===== config.mk =====
export PLATFORM = ihp-sg13g2
export DESIGN_NAME = load_store_unit
export DESIGN_NICKNAME = d
export VERILOG_FILES = /design/src/rtl/lsu_pkg.sv /design/src/rtl/load_extend.sv /design/src/rtl/load_store_unit.sv
export SDC_FILE = /design/constraint.sdc
export NUM_CORES = 1
export LEC_CHECK = 0
export CORE_UTILIZATION = 30
export CTS_CLUSTER_DIAMETER = 80
export DETAILED_ROUTE_END_ITERATION = 6
export DONT_BUFFER_PORTS = 1
export HOLD_SLACK_MARGIN = 0.06
export REMOVE_ABC_BUFFERS = 1
export SYNTH_ARGS = -nofsm -noshare
export SYNTH_HDL_FRONTEND = slang
export SYNTH_SLANG_ARGS = --single-unit

===== constraint.sdc =====
create_clock -name clk -period 1.1 [get_ports clk]
set_clock_uncertainty 0.1 [all_clocks]
set_input_delay 0.11 -clock clk [delete_from_list [all_inputs] [get_ports clk]]
set_output_delay 0.11 -clock clk [all_outputs]
set_load 0.1 [all_outputs]

===== src/rtl/lsu_pkg.sv =====
//==============================================================================
// Module : lsu_pkg
// Brief  : Shared state encoding, funct3 codes and request legality check.
// Rev    : 1.0
//==============================================================================
`default_nettype none

package lsu_pkg;

  typedef enum logic [1:0] {
    ST_IDLE   = 2'd0,
    ST_ACCESS = 2'd1,
    ST_RESP   = 2'd2
  } lsu_state_t;

  localparam logic [2:0] c_F3_B  = 3'b000;
  localparam logic [2:0] c_F3_H  = 3'b001;
  localparam logic [2:0] c_F3_W  = 3'b010;
  localparam logic [2:0] c_F3_BU = 3'b100;
  localparam logic [2:0] c_F3_HU = 3'b101;

  // Unsigned variants exist only for loads; halfwords and words must be naturally aligned.
  function automatic logic req_legal(input logic [2:0] funct3,
                                     input logic       we,
                                     input logic [1:0] addr_lo);
    logic ok;
    ok = 1'b0;
    case (funct3)
      c_F3_B:  ok = 1'b1;
      c_F3_H:  ok = ~addr_lo[0];
      c_F3_W:  ok = (addr_lo == 2'b00);
      c_F3_BU: ok = ~we;
      c_F3_HU: ok = ~we & ~addr_lo[0];
      default: ok = 1'b0;
    endcase
    return ok;
  endfunction

endpackage

`default_nettype wire


===== src/rtl/load_extend.sv =====
//==============================================================================
// Module : load_extend
// Brief  : Selects the addressed lane of a read word and sign/zero extends it.
// Rev    : 1.0
//==============================================================================
`default_nettype none

module load_extend
  import lsu_pkg::*;
(
  input  logic [2:0]  i_funct3,
  input  logic [1:0]  i_addr_lo,
  input  logic [31:0] i_rdata,
  output logic [31:0] o_data
);

  logic [7:0]  w_byte;
  logic [15:0] w_half;

  always_comb begin
    w_byte = 8'h00;
    case (i_addr_lo)
      2'd0:    w_byte = i_rdata[7:0];
      2'd1:    w_byte = i_rdata[15:8];
      2'd2:    w_byte = i_rdata[23:16];
      default: w_byte = i_rdata[31:24];
    endcase
    w_half = i_addr_lo[1] ? i_rdata[31:16] : i_rdata[15:0];
  end

  always_comb begin
    o_data = i_rdata;
    case (i_funct3)
      c_F3_B:  o_data = {{24{w_byte[7]}}, w_byte};
      c_F3_H:  o_data = {{16{w_half[15]}}, w_half};
      c_F3_BU: o_data = {24'h000000, w_byte};
      c_F3_HU: o_data = {16'h0000, w_half};
      default: o_data = i_rdata;
    endcase
  end

endmodule

`default_nettype wire


===== src/rtl/load_store_unit.sv =====
//==============================================================================
// Module : load_store_unit
// Brief  : Single-outstanding RISC-V load/store unit with lane shaping.
// Rev    : 1.0
//==============================================================================
`default_nettype none

module load_store_unit
  import lsu_pkg::*;
#(
  parameter int DATA_WIDTH = 32,
  parameter int ADDR_WIDTH = 32
) (
  input  logic                  clk,
  input  logic                  rst,
  input  logic                  req_valid,
  output logic                  req_ready,
  input  logic                  req_we,
  input  logic [2:0]            req_funct3,
  input  logic [ADDR_WIDTH-1:0] req_addr,
  input  logic [DATA_WIDTH-1:0] req_wdata,
  output logic                  resp_valid,
  output logic [DATA_WIDTH-1:0] resp_rdata,
  output logic                  err,
  output logic                  stall,
  output logic                  mem_req,
  output logic                  mem_we,
  output logic [ADDR_WIDTH-1:0] mem_addr,
  output logic [DATA_WIDTH-1:0] mem_wdata,
  output logic [3:0]            mem_be,
  input  logic                  mem_ack,
  input  logic [DATA_WIDTH-1:0] mem_rdata
);

  lsu_state_t            r_state;
  lsu_state_t            w_next;
  logic                  w_legal;
  logic                  w_accept;
  logic                  r_we;
  logic                  r_err;
  logic [2:0]            r_funct3;
  logic [1:0]            r_addr_lo;
  logic [ADDR_WIDTH-1:0] r_mem_addr;
  logic [DATA_WIDTH-1:0] r_mem_wdata;
  logic [3:0]            r_mem_be;
  logic [DATA_WIDTH-1:0] r_rdata;
  logic [3:0]            w_be;
  logic [DATA_WIDTH-1:0] w_wdata;
  logic [DATA_WIDTH-1:0] w_load;

  assign w_legal = req_legal(req_funct3, req_we, req_addr[1:0]);

  // Store data is replicated across lanes so memory can pick it up under any enable.
  always_comb begin
    w_be    = 4'b0000;
    w_wdata = '0;
    case (req_funct3[1:0])
      2'b00: begin
        w_be    = 4'b0001 << req_addr[1:0];
        w_wdata = {4{req_wdata[7:0]}};
      end
      2'b01: begin
        w_be    = req_addr[1] ? 4'b1100 : 4'b0011;
        w_wdata = {2{req_wdata[15:0]}};
      end
      default: begin
        w_be    = 4'b1111;
        w_wdata = req_wdata;
      end
    endcase
    if (!req_we) begin
      w_wdata = '0;
    end
  end

  always_comb begin
    w_next     = r_state;
    w_accept   = 1'b0;
    req_ready  = 1'b0;
    stall      = 1'b0;
    mem_req    = 1'b0;
    resp_valid = 1'b0;
    case (r_state)
      ST_IDLE: begin
        req_ready = 1'b1;
        if (req_valid && w_legal) begin
          w_accept = 1'b1;
          stall    = 1'b1;
          w_next   = ST_ACCESS;
        end
      end
      ST_ACCESS: begin
        mem_req = 1'b1;
        stall   = 1'b1;
        if (mem_ack) begin
          w_next = ST_RESP;
        end
      end
      ST_RESP: begin
        resp_valid = 1'b1;
        w_next     = ST_IDLE;
      end
      default: w_next = ST_IDLE;
    endcase
  end

  load_extend u_load_extend (
    .i_funct3  (r_funct3),
    .i_addr_lo (r_addr_lo),
    .i_rdata   (mem_rdata),
    .o_data    (w_load)
  );

  always_ff @(posedge clk) begin
    if (rst) begin
      r_state     <= ST_IDLE;
      r_err       <= 1'b0;
      r_we        <= 1'b0;
      r_funct3    <= 3'b000;
      r_addr_lo   <= 2'b00;
      r_mem_addr  <= '0;
      r_mem_wdata <= '0;
      r_mem_be    <= 4'b0000;
      r_rdata     <= '0;
    end else begin
      r_state <= w_next;
      r_err   <= (r_state == ST_IDLE) && req_valid && !w_legal;
      if (w_accept) begin
        r_we        <= req_we;
        r_funct3    <= req_funct3;
        r_addr_lo   <= req_addr[1:0];
        r_mem_addr  <= {req_addr[ADDR_WIDTH-1:2], 2'b00};
        r_mem_wdata <= w_wdata;
        r_mem_be    <= w_be;
      end
      if ((r_state == ST_ACCESS) && mem_ack) begin
        r_rdata <= r_we ? '0 : w_load;
      end
    end
  end

  assign mem_we     = r_we & mem_req;
  assign mem_addr   = r_mem_addr;
  assign mem_wdata  = r_mem_wdata;
  assign mem_be     = r_mem_be;
  assign err        = r_err;
  assign resp_rdata = r_rdata;

endmodule

`default_nettype wire


# Word-level counts from Yosys, hierarchy flattened
# Cells that the tools add are included.
[op_classes] order_cmp=0 n_reduce_logical=12 n_div=0 shift=1 muxes=18 n_mul=0 eq_ne=14 n_bitwise=4 n_addsub=0
[op_table] operator="one-hot mux 32 bit (4 select lines)" n=1
[op_table] operator="two-way mux 32 bit" n=2
[op_table] operator="one-hot mux 32 bit (2 select lines)" n=1
[op_table] operator="one-hot mux 8 bit (3 select lines)" n=1
[op_table] operator="two-way mux 16 bit" n=1
[op_table] operator="equality test 3 bit (second input constant)" n=4
[op_table] operator="zero test 2 bit" n=4
[op_table] operator="one-hot mux 4 bit (2 select lines)" n=1
[op_table] operator="equality test 2 x 1 -> 1 bit (second input constant)" n=3
[op_table] operator="equality test 3 x 1 -> 1 bit (second input constant)" n=2
[op_table] operator="zero test 3 bit" n=2
[op_table] operator="two-way mux 1 bit" n=5
[op_table] operator="one-hot mux 1 bit (5 select lines)" n=1
[op_table] operator="equality test 2 bit (second input constant)" n=2
[op_table] operator="logical AND 1 bit" n=4
[op_table] operator="two-way mux 2 bit" n=2
[op_table] operator="two-way mux 4 bit" n=1
[op_table] operator="!= test 2 bit (second input constant)" n=2
[op_table] operator="one-hot mux 2 bit (2 select lines)" n=1
[op_table] operator="left shift 1 x 2 -> 4 bit (first input constant)" n=1
[op_table] operator="equality test 3 x 2 -> 1 bit (second input constant)" n=1
[op_table] operator="bitwise AND 1 bit" n=2
[op_table] operator="inverter 1 bit" n=2
[op_table] operator="one-hot mux 1 bit (2 select lines)" n=1
[op_table] operator="2 further kinds" n=2
[word_totals] latch_bits=0 in_bits=104 mem_bits_rw=0 word_cells=58 memories=0 romBits=0 reg_bits=107 out_inout_bits=106

# Longest topological paths before layout
# Gate-level depths: netlist of run 1.
[logic_depth] word_depth=6 ltp_mapped=8

# Modules after synthesis
# Synthesis of run 1 repeated with hierarchy kept, for this count alone.
[hier_totals] cells_unflattened=640 hier_area_um2=10585.0
[modules_own_cells] mod="load_store_unit" seq_area_each_um2=5241.8 area_each_um2=9263.1 cells_per_inst=505 n_inst=1
[modules_own_cells] mod="load_extend" seq_area_each_um2=0.0 area_each_um2=1321.9 cells_per_inst=135 n_inst=1

# Least setup slack after synthesis of run 1
# No wires, ideal clock.
[synth_timing] path_kind="register -> register" start="register r_state[0]" end="register r_mem_addr[11], in the netlist mem_addr[11]" path_stages_with_launch=7 required_time_ns=0.874 n_path_buf=2 setup_time_ns=0.126 setup_slack_ns=-0.683 arrival_ns=1.557 path_cell_list="dfrbpq_1 -> nor2_1 -> nand2_1 -> buf_1 -> buf_1 -> o21ai_1 -> a21oi_1"
[synth_between] elab_chain_len=2
[synth_rtl] element="from (decl)" line="load_store_unit.sv:35" source="lsu_state_t r_state;"
[synth_rtl] element="from (signal assigned)" line="load_store_unit.sv:126" source="r_state <= w_next;"
[synth_rtl] element="zero test 2 bit" line="load_store_unit.sv:83" source="case (r_state)"
[synth_rtl] element="two-way mux 1 bit" line="load_store_unit.sv:83"
[synth_rtl] element="to (signal assigned)" line="load_store_unit.sv:132" source="r_mem_addr <= {req_addr[ADDR_WIDTH-1:2], 2'b00};"
[synth_rtl] element="to (decl)" line="load_store_unit.sv:43" source="logic [ADDR_WIDTH-1:0] r_mem_addr;"
# No other way between the ends.
# A chain may end at the register's enable or synchronous reset.

# Worst setup path in the final report of run 1
[layout_timing] start="register r_state[1]" end="register r_rdata[9], in the netlist resp_rdata[9]"
[layout_between] elab_chain_len=2
[layout_rtl] element="equality test 2 x 1 -> 1 bit" line="load_store_unit.sv:136" source="if ((r_state == ST_ACCESS) && mem_ack) begin"
[layout_rtl] element="logical AND 1 bit" line="load_store_unit.sv:136"
[layout_rtl] element="to (signal assigned)" line="load_store_unit.sv:137" source="r_rdata <= r_we ? '0 : w_load;"
[layout_rtl] element="to (decl)" line="load_store_unit.sv:46" source="logic [DATA_WIDTH-1:0] r_rdata;"
# No other way between the ends.

==> flow_summary_export.csv, run 1 <==
group,metric,value,unit
power_and_ir_drop,p_leak,1221,nW
cells_and_area,n_antenna_cell,0,
grt,gr-total-overflow,0,
drt,via_per_inst,5.821,
power_and_ir_drop,ir_worst_vdd,9.588,mV
floorplanning,die_x,221.1,um
drt,wl_metal2,15910,um
power_and_ir_drop,power.share.combinational,17.5,%
power_and_ir_drop,power_switching,2.240,mW
clock_network,cts_tree,"built",
drt,vias,5920,
floorplanning,rows,48,
drt,dr.pass1.iters,4,
clock_network,clockBufferDepth,2,
synth,synth.avg_cell_area,17.26,um2
place,port_buffers,0,
synth,synth-main-ff-cell,"dfrbpq_1",
synth,synthTopCellsByCount,"dfrbpq_1, o21ai_1, a21oi_1, nand3_1, buf_1",
drt,dr_wl_metal3,14190,um
cells_and_area,final_cell_area,16830,um2
grt,grt.total_usage,7.978,%
drt,dr_wl_metal4,1079,um
status,violations,"negative hold slack, max-fanout violations, negative setup slack",
place,placed_area,12860,um2
drt,avgRoutedWirePerCell,30.67,um
sta,period_minus_slack,1292,ps
clock_network,cts_sinks,107,
worst_setup_path,crit_type,"flip-flop to flip-flop",
sta,finalSetupViolations,106,
drt,drt_wl_total,31190,um
status,status,"finished with violations",
worst_setup_path,cp_data_arrival_time,1380,ps
floorplanning,die_area,48880,um2
worst_setup_path,cp-end-kind,"flip-flop",
synth,ys_ff_latch,107,
clock_network,clk_pin_slew,30,ps
cells_and_area,drive_above_1_share,23.50,%
floorplanning,num_io_pins,210,
drt,post-route-drc-count,0,
sta,hold_viol_final,25,
power_and_ir_drop,intPower,8.489,mW
power_and_ir_drop,power.density,637.7,nW/um2
worst_setup_path,r2r_slack,-190,ps
place,gp_congestion,0.5662,
worst_setup_path,rr_worst_depth,9,
sta,maxSlewHeadroom,90.29,%
sta,tightest_slew,243.5,ps
synth,synth_area,10390,um2
worst_setup_path,cp_max_fo,8,
hold_path,min_path_type,"input pin to flip-flop",
synth,ys_types,32,
flow_run,max_cap_violations,0,
cells_and_area,syn_to_final_growth,61.96,%
floorplanning,design.core.area,33700,um2
cells_and_area,nets,1118,
hold_path,holdPathEnd,"mem_wdata[7]",
worst_setup_path,regToRegStartpoint,"r_state[1]",
sta,finalCritPeriodShare,117.4,%
drt,ant_nets,0,
floorplanning,die_h,221.1,um
grt,antenna_found_initial,0,
clock_network,htree_levels,4,
sta,drv_fanout,2,
grt,grt_start_max_net_pins,79,
clock_network,cts-root-buf,"buf_8",
synth,ys_seq_area_share,50.46,%
sta,holdWs,-182.2,ps
worst_setup_path,startpoint,"r_state[1]",
place,hpwl,21310,um
synth,yosys_warnings,1,
power_and_ir_drop,switching_share,20.88,%
clock_network,cts_buffers,17,
floorplanning,start_util,30.82,%
floorplanning,well_tap_count,0,
worst_setup_path,cp.required,1190,ps
synth,netlist.area_leader.share,50.46,%
hold_path,hp-start,"req_we",
sta,maxSlewViolCount,0,
worst_setup_path,worst_setup_path_start_kind,"flip-flop",
clock_network,clk_latency,310,ps
power_and_ir_drop,seqPwrFrac,51.1,%
sta,grt_setup_unrepaired,"true",
power_and_ir_drop,clkPwrFrac,31.5,%
synth,synth_area_leaders,"dfrbpq_1, mux2_1, o21ai_1",
hold_path,hold_path_depth,2,
grt,grt_pass1_wl,43920,um
worst_setup_path,r2r_end,"resp_rdata[9]",
drt,first_iter_violations,319,
sta,fmax,774.1,MHz
synth,synth_most_common_cell,"dfrbpq_1",
synth,syn_inst,602,
place,pre_cts_slack,-135.5,ps
grt,grt_pass1_vias,5911,
sta,setup_ws,-191.9,ps
synth,synth_top_area_cell,"dfrbpq_1",
power groups by stage:
stage | Sequential (mW) | Clock (mW) | Combinational, mW
after detailed placement | 5.53 | 0 | 1.31
after floorplan | 5.92 | 0 | 0.440
after global routing | 5.48 | 3.59 | 1.96
final | 5.48 | 3.38 | 1.87
after global placement | 5.52 | 0 | 1.30
after CTS | 5.48 | 3.45 | 1.66
worst max-delay path: stages (launching register included):
cell and delay (ps):
dfrbpq_2 200, buf_8 80, nand2b_1 100, buf_2 100
buf_8 80, nor4_2 160, buf_8 150, buf_16 80
a22oi_1 80, nand3_1 50
state kept, by name, summed over array words and instances, names as in the netlist:
| register | count |
|---|---|
| resp_rdata | 32 |
| r_addr_lo | 2 |
| mem_be | 4 |
| r_funct3 | 3 |
| r_we | 1 |
| mem_addr | 30 |
| mem_wdata | 32 |
| r_state | 2 |
| err | 1 |
metal layers:
layer / GRT usage (%) / part of all wire (%)
Metal2: 19.00 / 51
Metal3: 13.33 / 46
Metal4: 0.1167 / 3.5
Metal5: 0 / 0.016
cell usage in the layout, fill, tap and decap left out, types with 2 or more instances in the layout:
cell type and instances:
nor3_2 3, a21oi_1 65, nor4_2 12, nor3_1 6
dlygate4sd3_1 123, nor2b_1 11, a221oi_1 3, buf_1 42
and2_1 2, buf_2 115, buf_16 36, tiehi 107
nor2_1 7, nand3_1 44, buf_4 13, mux2_1 41
mux4_1 2, inv_1 15, or2_1 2, dfrbpq_2 2
nand2b_1 28, or3_1 2, buf_8 44, a21oi_2 2
nand2_1 20, o21ai_1 78, nor2_2 2, tielo 2
nand4_1 32, a22oi_1 38, nand2_2 6, dfrbpq_1 105
and2_2 2
layout make-up:
cell class	count	area, um2
clock inverter	5	27.22
timing repair buffer	356	5467
multi-input combinational	412	4485
sequential	107	5245
inverter	11	61.69
fill	1855	16880
tie	109	791.1
clock buffer	17	749.3
how the worst max path moves through the flow:
stage / to / slack, ps / cells after the start
2_1_floorplan: mem_wdata[16] / -1730 / 4
3_3_place_gp: mem_wdata[11] / -80 / 7
3_5_place_dp: mem_addr[19] / -140 / 7
4_1_cts: mem_we / -140 / 6
5_1_grt: resp_rdata[21] / -250 / 9
6_report: resp_rdata[9] / -190 / 9
per-stage QoR:
stage	std cells	util, %	TNS [ps]	total power, mW	hold slack [ps]
2_1_floorplan	639	-	-134300	6.356	62.72
3_3_place_gp	851	38.16	-3549	6.828	103.8
3_5_place_dp	851	38.16	-6359	6.839	100.8
4_1_cts	991	47.23	-5475	10.58	-224.9
5_1_grt	1017	49.92	-17730	11.03	-221.0
6_report	1017	49.92	-7841	10.73	-182.2
kinds of logic (layout without fill, tap and decap cells):
kind of cell    after synthesis  in the layout  synth area share, %
compound gates              187            187                17.23
other cells                   2            109               0.1397
simple gates                182            182                16.52
flops                       107            107                50.46
mux                          43             43                7.895
buf+inv                      81            389                7.755
repair_timing:
action                                  CTS  global route
setup buffers                            17             7
endpoints found under the setup margin  104           109
hold endpoints to repair                107            60
hold buffers                            104            20
resized for setup                        54            48
pin swaps                                98            89
(Power assumes the default switching activity.)
==> run 2, diff against run 1 <==
--- a/config.mk
+++ b/config.mk
@@ -11,6 +11,7 @@
 export DONT_BUFFER_PORTS = 1
 export HOLD_SLACK_MARGIN = 0.06
 export REMOVE_ABC_BUFFERS = 1
+export SLEW_MARGIN = 20
 export SYNTH_ARGS = -nofsm -noshare
 export SYNTH_HDL_FRONTEND = slang
 export SYNTH_SLANG_ARGS = --single-unit
==> constraint.sdc (replaced) <==
create_clock -name clk -period 1.1 [get_ports clk]
set_clock_uncertainty 0.1 [all_clocks]
set_input_delay 0.055 -clock clk [delete_from_list [all_inputs] [get_ports clk]]
set_output_delay 0.055 -clock clk [all_outputs]
set_load 0.1 [all_outputs]
==> flow_summary_export.csv, run 2 (synthesized netlist as in run 1, its figures left out) <==
group,metric,value,unit
power_and_ir_drop,power.density,635.7,nW/um2
cells_and_area,mostFrequentLayoutCell,"dlygate4sd3_1",
clock_network,htree_levels,4,
drt,wl_metal2,16990,um
power_and_ir_drop,switching_share,21.01,%
worst_setup_path,crit_slowest_cell,"dfrbpq_2",
sta,finalSetupViolations,44,
place,hpwl,21940,um
worst_setup_path,endpoint,"resp_rdata[28]",
drt,dr.pass1.iters,4,
clock_network,cts_sinks,107,
drt,drt_wl_total,33450,um
place,port_buffers,0,
worst_setup_path,crit_family,"buffers and inverters",
cells_and_area,syn_to_final_growth,62.64,%
clock_network,cts_tree,"built",
clock_network,clockBufferDepth,2,
worst_setup_path,r2r_end,"resp_rdata[28]",
worst_setup_path,startpoint,"r_state[1]",
status,status,"finished with violations",
power_and_ir_drop,total_power,10.74,mW
worst_setup_path,cp_common_cell,"buf_8",
cells_and_area,final_cell_area,16900,um2
floorplanning,rows,48,
worst_setup_path,regToRegStartpoint,"r_state[1]",
grt,grt_pass1_vias,6188,
drt,ant_nets,0,
cells_and_area,mostFrequentLayoutCells,"dlygate4sd3_1, buf_2, tiehi, dfrbpq_1, o21ai_1",
worst_setup_path,cp.depth,8,
cells_and_area,multi_input_area,4438,um2
drt,top_layer,"Metal5",
worst_setup_path,cp-end-kind,"flip-flop",
drt,vias,6275,
floorplanning,die_x,221.1,um
sta,period_minus_slack,1226,ps
grt,grt_pass1_wl,45010,um
sta,drv_fanout,3,
sta,tightest_slew,393.6,ps
sta,holdWs,74.70,ps
cells_and_area,drive_above_1_share,23.48,%
drt,dr_wl_metal4,1749,um
floorplanning,well_tap_count,0,
floorplanning,design.core.area,33700,um2
grt,gr-total-overflow,0,
clock_network,cts_buffers,17,
power_and_ir_drop,ir_worst_vdd,6.841,mV
sta,maxSlewViolCount,0,
floorplanning,num_io_pins,210,
drt,first_iter_violations,399,
power_and_ir_drop,power.share.combinational,17.6,%
power_and_ir_drop,seqPwrFrac,51.1,%
sta,fmax,815.4,MHz
floorplanning,die_h,221.1,um
clock_network,clk_latency,300,ps
worst_setup_path,crit_type,"flip-flop to flip-flop",
worst_setup_path,cp_slowest_stage_delay,190,ps
clock_network,clk_pin_slew,30,ps
flow_run,max_cap_violations,0,
cells_and_area,nets,1140,
floorplanning,die_area,48880,um2
drt,dr_wl_metal3,14700,um
power_and_ir_drop,clkPwrFrac,31.4,%
clock_network,cts-root-buf,"buf_8",
place,gp_congestion,0.5566,
worst_setup_path,worst_setup_path_start_kind,"flip-flop",
sta,hold_viol_final,0,
status,violations,"max-fanout violations, negative setup slack",
power_and_ir_drop,intPower,8.483,mW
sta,grt_setup_unrepaired,"true",
cells_and_area,n_antenna_cell,0,
power_and_ir_drop,power_switching,2.257,mW
sta,maxSlewHeadroom,84.30,%
cells_and_area,seqCellArea,5247,um2
drt,via_per_inst,6.039,
cells_and_area,n_fill_cell,1842,
worst_setup_path,cp_cell_sequence,"nand2b_2, inv_2, buf_2, a21oi_2, buf_8, buf_8, a22oi_1, nand2_2",
grt,grt.total_usage,8.145,%
worst_setup_path,crit_buf_inv,4,
hold_path,min_path_type,"input pin to flip-flop",
worst_setup_path,cp.required,1170,ps
worst_setup_path,r2r_slack,-130,ps
grt,grt_start_max_net_pins,79,
worst_setup_path,cp_data_arrival_time,1300,ps
drt,avgRoutedWirePerCell,32.19,um
worst_setup_path,rr_worst_depth,8,
floorplanning,start_util,30.82,%
place,dp.cells,854,
place,placed_area,12740,um2
drt,post-route-drc-count,0,
cells_and_area,layout.cells.non_filler,1039,
sta,finalCritPeriodShare,111.5,%
worst_setup_path,cp_max_fo,7,
sta,setup_ws,-126.4,ps
power_and_ir_drop,p_leak,1222,nW
grt,antenna_found_initial,0,
==> run 2: cell count changes in the layout (fill, tap and decap cells not counted), moves of 3 or more <==
cell           delta
buf_1             +3
buf_16            -5
buf_2             +6
buf_4             +3
buf_8             -3
dlygate4sd3_1    +18
nand2_1          -10
nand2_2          +10
nor4_1            +9
nor4_2            -9
==> run 2: worst min-delay path by stage <==
| stage | start | depth (start not counted) | slack (ps) | endpoint |
|---|---|---|---|---|
| CTS | rst | 1 | -280 | mem_wdata[0] |
| global route | mem_rdata[15] | 4 | 80 | resp_rdata[26] |
| global placement | rst | 1 | 50 | mem_wdata[4] |
| detailed placement | rst | 1 | 50 | mem_wdata[0] |
| finish | mem_rdata[15] | 4 | 70 | resp_rdata[26] |
| floorplan | rst | 1 | 8 | mem_addr[10] |
==> run 2: through the flow <==
stage          setup TNS [ps]  utilization (%)  setup WS, ps
5_1_grt                 -5463            50.13        -147.0
6_report                -1493            50.13        -126.4
2_1_floorplan         -134190                -         -1727
3_5_place_dp            -3889            37.79        -111.2
3_3_place_gp           -222.0            37.79        -25.07
4_1_cts                -890.2            45.77        -66.31
==> run 2: cell type report <==
| class | instances | area share, % |
|---|---|---|
| multi-input combinational | 412 | 26.26 |
| timing repair buffer | 378 | 33.04 |
| clock buffer | 17 | 4.435 |
| inverter | 11 | 0.3651 |
| clock inverter | 5 | 0.1611 |
| sequential | 107 | 31.05 |
| tie | 109 | 4.682 |
==> run 2: what timing repair did <==
item / CTS / global route
setup endpoints to repair: 45 / 92
hold buffers: 106 / 36
pin swaps: 10 / 87
setup buffers: 6 / 15
hold endpoints to repair: 107 / 62
gates resized for setup: 24 / 80
==> run 2: per-layer routing <==
layer	GRT usage, %	vias up
Metal5	0	-
Metal4	0.3232	2
Metal3	13.49	270
Metal2	19.34	2961
Metal1	-	3042
==> run 2: worst reg2reg max path, stage delays in order (launching register included) <==
cell and delay [ps]:
dfrbpq_2 190, nand2b_2 140, inv_2 50, buf_2 80
a21oi_2 100, buf_8 120, buf_8 80, a22oi_1 150
nand2_2 90
==> run 2: power groups by stage <==
stage	sequential [mW]	combinational [mW]	clock [mW]
3_3_place_gp	5.53	1.26	0
2_1_floorplan	5.92	0.440	0
4_1_cts	5.48	1.55	3.45
5_1_grt	5.49	1.98	3.58
3_5_place_dp	5.53	1.27	0
6_report	5.48	1.89	3.37
==> run 3, diff against run 2 <==
--- a/config.mk
+++ b/config.mk
@@ -5,6 +5,7 @@
 export SDC_FILE = /design/constraint.sdc
 export NUM_CORES = 1
 export LEC_CHECK = 0
+export CORE_ASPECT_RATIO = 0.9
 export CORE_UTILIZATION = 30
 export CTS_CLUSTER_DIAMETER = 80
 export DETAILED_ROUTE_END_ITERATION = 6
==> flow_summary_export.csv, run 3 (synthesized netlist as in run 1, its figures left out) <==
group,metric,value,unit
flow_run,max_cap_violations,0,
worst_setup_path,crit_slowest_cell,"dfrbpq_2",
sta,drv_fanout,2,
power_and_ir_drop,power.share.combinational,16.9,%
worst_setup_path,cp.required,1170,ps
drt,first_iter_violations,335,
drt,via_per_inst,5.850,
place,gp_congestion,0.5886,
drt,ant_nets,0,
drt,avgRoutedWirePerCell,31.23,um
power_and_ir_drop,power_switching,2.242,mW
power_and_ir_drop,ir_worst_vdd,26.28,mV
cells_and_area,mostFrequentLayoutCells,"buf_2, dlygate4sd3_1, tiehi, dfrbpq_1, o21ai_1",
sta,holdWs,-229.1,ps
power_and_ir_drop,clkPwrFrac,31.8,%
place,port_buffers,0,
drt,vias,5891,
cells_and_area,syn_to_final_growth,57.06,%
cells_and_area,layout.cells.non_filler,1007,
status,violations,"negative hold slack, max-fanout violations, negative setup slack",
grt,grt_start_max_net_pins,79,
sta,grt_setup_unrepaired,"true",
grt,gr-total-overflow,0,
sta,fmax,862.0,MHz
cells_and_area,drive_above_1_share,23.24,%
clock_network,clockBufferDepth,2,
worst_setup_path,cp_common_cell,"buf_2",
power_and_ir_drop,power.density,654.5,nW/um2
status,status,"finished with violations",
power_and_ir_drop,intPower,8.436,mW
sta,setup_ws,-60.08,ps
floorplanning,well_tap_count,0,
place,hpwl,21330,um
grt,antenna_found_initial,0,
worst_setup_path,crit_type,"flip-flop to flip-flop",
clock_network,cts_tree,"built",
hold_path,min_path_type,"input pin to flip-flop",
grt,grt_pass1_vias,5816,
cells_and_area,n_antenna_cell,0,
clock_network,clk_latency,300,ps
drt,drt_wl_total,31450,um
power_and_ir_drop,switching_share,21.00,%
sta,hold_viol_final,31,
grt,grt.total_usage,7.776,%
sta,tightest_slew,250.2,ps
cells_and_area,nets,1108,
clock_network,cts_buffers,17,
floorplanning,die_x,231.2,um
worst_setup_path,worst_setup_path_start_kind,"flip-flop",
floorplanning,start_util,30.51,%
clock_network,cts-root-buf,"buf_8",
worst_setup_path,cp-end-kind,"flip-flop",
grt,grt_pass1_wl,43180,um
clock_network,clk_pin_slew,30,ps
floorplanning,die_area,48900,um2
worst_setup_path,crit_buf_inv,4,
worst_setup_path,cp_max_fo,6,
worst_setup_path,cp_slowest_stage_delay,190,ps
floorplanning,die_h,211.5,um
sta,maxSlewHeadroom,90.02,%
floorplanning,num_io_pins,210,
sta,finalSetupViolations,46,
place,dp.cells,852,
worst_setup_path,r2r_slack,-60,ps
drt,post-route-drc-count,0,
power_and_ir_drop,total_power,10.68,mW
worst_setup_path,cp_data_arrival_time,1230,ps
sta,maxSlewViolCount,0,
clock_network,cts_sinks,107,
cells_and_area,mostFrequentLayoutCell,"buf_2",
floorplanning,design.core.area,34050,um2
cells_and_area,final_cell_area,16320,um2
drt,dr.pass1.iters,4,
sta,period_minus_slack,1160,ps
sta,finalCritPeriodShare,105.5,%
power_and_ir_drop,p_leak,1263,nW
place,placed_area,12760,um2
clock_network,htree_levels,4,
power_and_ir_drop,seqPwrFrac,51.3,%
worst_setup_path,crit_family,"buffers and inverters",
worst_setup_path,cp_cell_sequence,"nand2b_2, buf_2, buf_1, nor3_2, buf_2, nand2_2, buf_8, o21ai_1",
floorplanning,rows,46,
## run 3: cell count changes in the layout (fill, tap and decap cells not counted), moves of 4 or more
| cell | previous run | this run |
|---|---|---|
| buf_4 | 16 | 12 |
| dlygate4sd3_1 | 141 | 117 |
| buf_2 | 121 | 128 |
| buf_1 | 45 | 38 |
## run 3: worst paths after layout
path / from / end / cells past startpoint
min: req_we / mem_wdata[4] / 2
max: r_state[1] / resp_rdata[5] / 8
min reg2reg: mem_be[0] / mem_be[0] / 2
max reg2reg: r_state[1] / resp_rdata[5] / 8
## run 3: worst register-to-register path, stage delays in order, from the launching register on
cell and delay (ps):
dfrbpq_2 190, nand2b_2 120, buf_2 90, buf_1 70
nor3_2 90, buf_2 110, nand2_2 70, buf_8 90
o21ai_1 90
## run 3: repair_timing
item | in CTS | in global routing
setup endpoints to repair | 94 | 104
endpoints found under the hold margin | 107 | 64
pin swaps | 73 | 91
hold buffers | 84 | 35
resized for setup | 36 | 49
setup buffers | 11 | 5
## run 3: per-stage QoR
stage               TNS [ps]  worst slack (ps)  utilization [%]
floorplan            -134190             -1727                -
global placement       -1629            -52.32            37.46
detailed placement     -5133            -212.4            37.48
CTS                    -1428            -68.59            44.65
global route           -5311            -120.5            47.92
finish                 -1132            -60.08            47.92
## run 3: power groups by stage
| stage | Combinational, mW | Sequential [mW] | Clock, mW |
|---|---|---|---|
| after CTS | 1.57 | 5.48 | 3.47 |
| final | 1.81 | 5.48 | 3.39 |
| after global placement | 1.30 | 5.52 | 0 |
| after detailed placement | 1.31 | 5.53 | 0 |
| after global routing | 1.90 | 5.48 | 3.61 |
| after floorplan | 0.440 | 5.92 | 0 |
## run 3: metal layers
layer | routed length (um) | track usage (%) | part of all wire [%] | vias to the layer above
Metal5 | 7 | 0 | 0.022 | -
Metal4 | 1097 | 0.05387 | 3.5 | 2
Metal3 | 13720 | 12.47 | 44 | 180
Metal2 | 16630 | 19.34 | 53 | 2728
Metal1 | - | - | - | 2981
## run 3: cell type report
type                            instances  area [um2]
Inverter                               11       61.69
Fill cell                            1917       17740
Sequential cell                       107        5245
Clock inverter                          5       27.22
Multi-Input combinational cell        412        4413
Tie cell                              109       791.1
Timing Repair Buffer                  346        5030
Clock buffer                           17       749.3
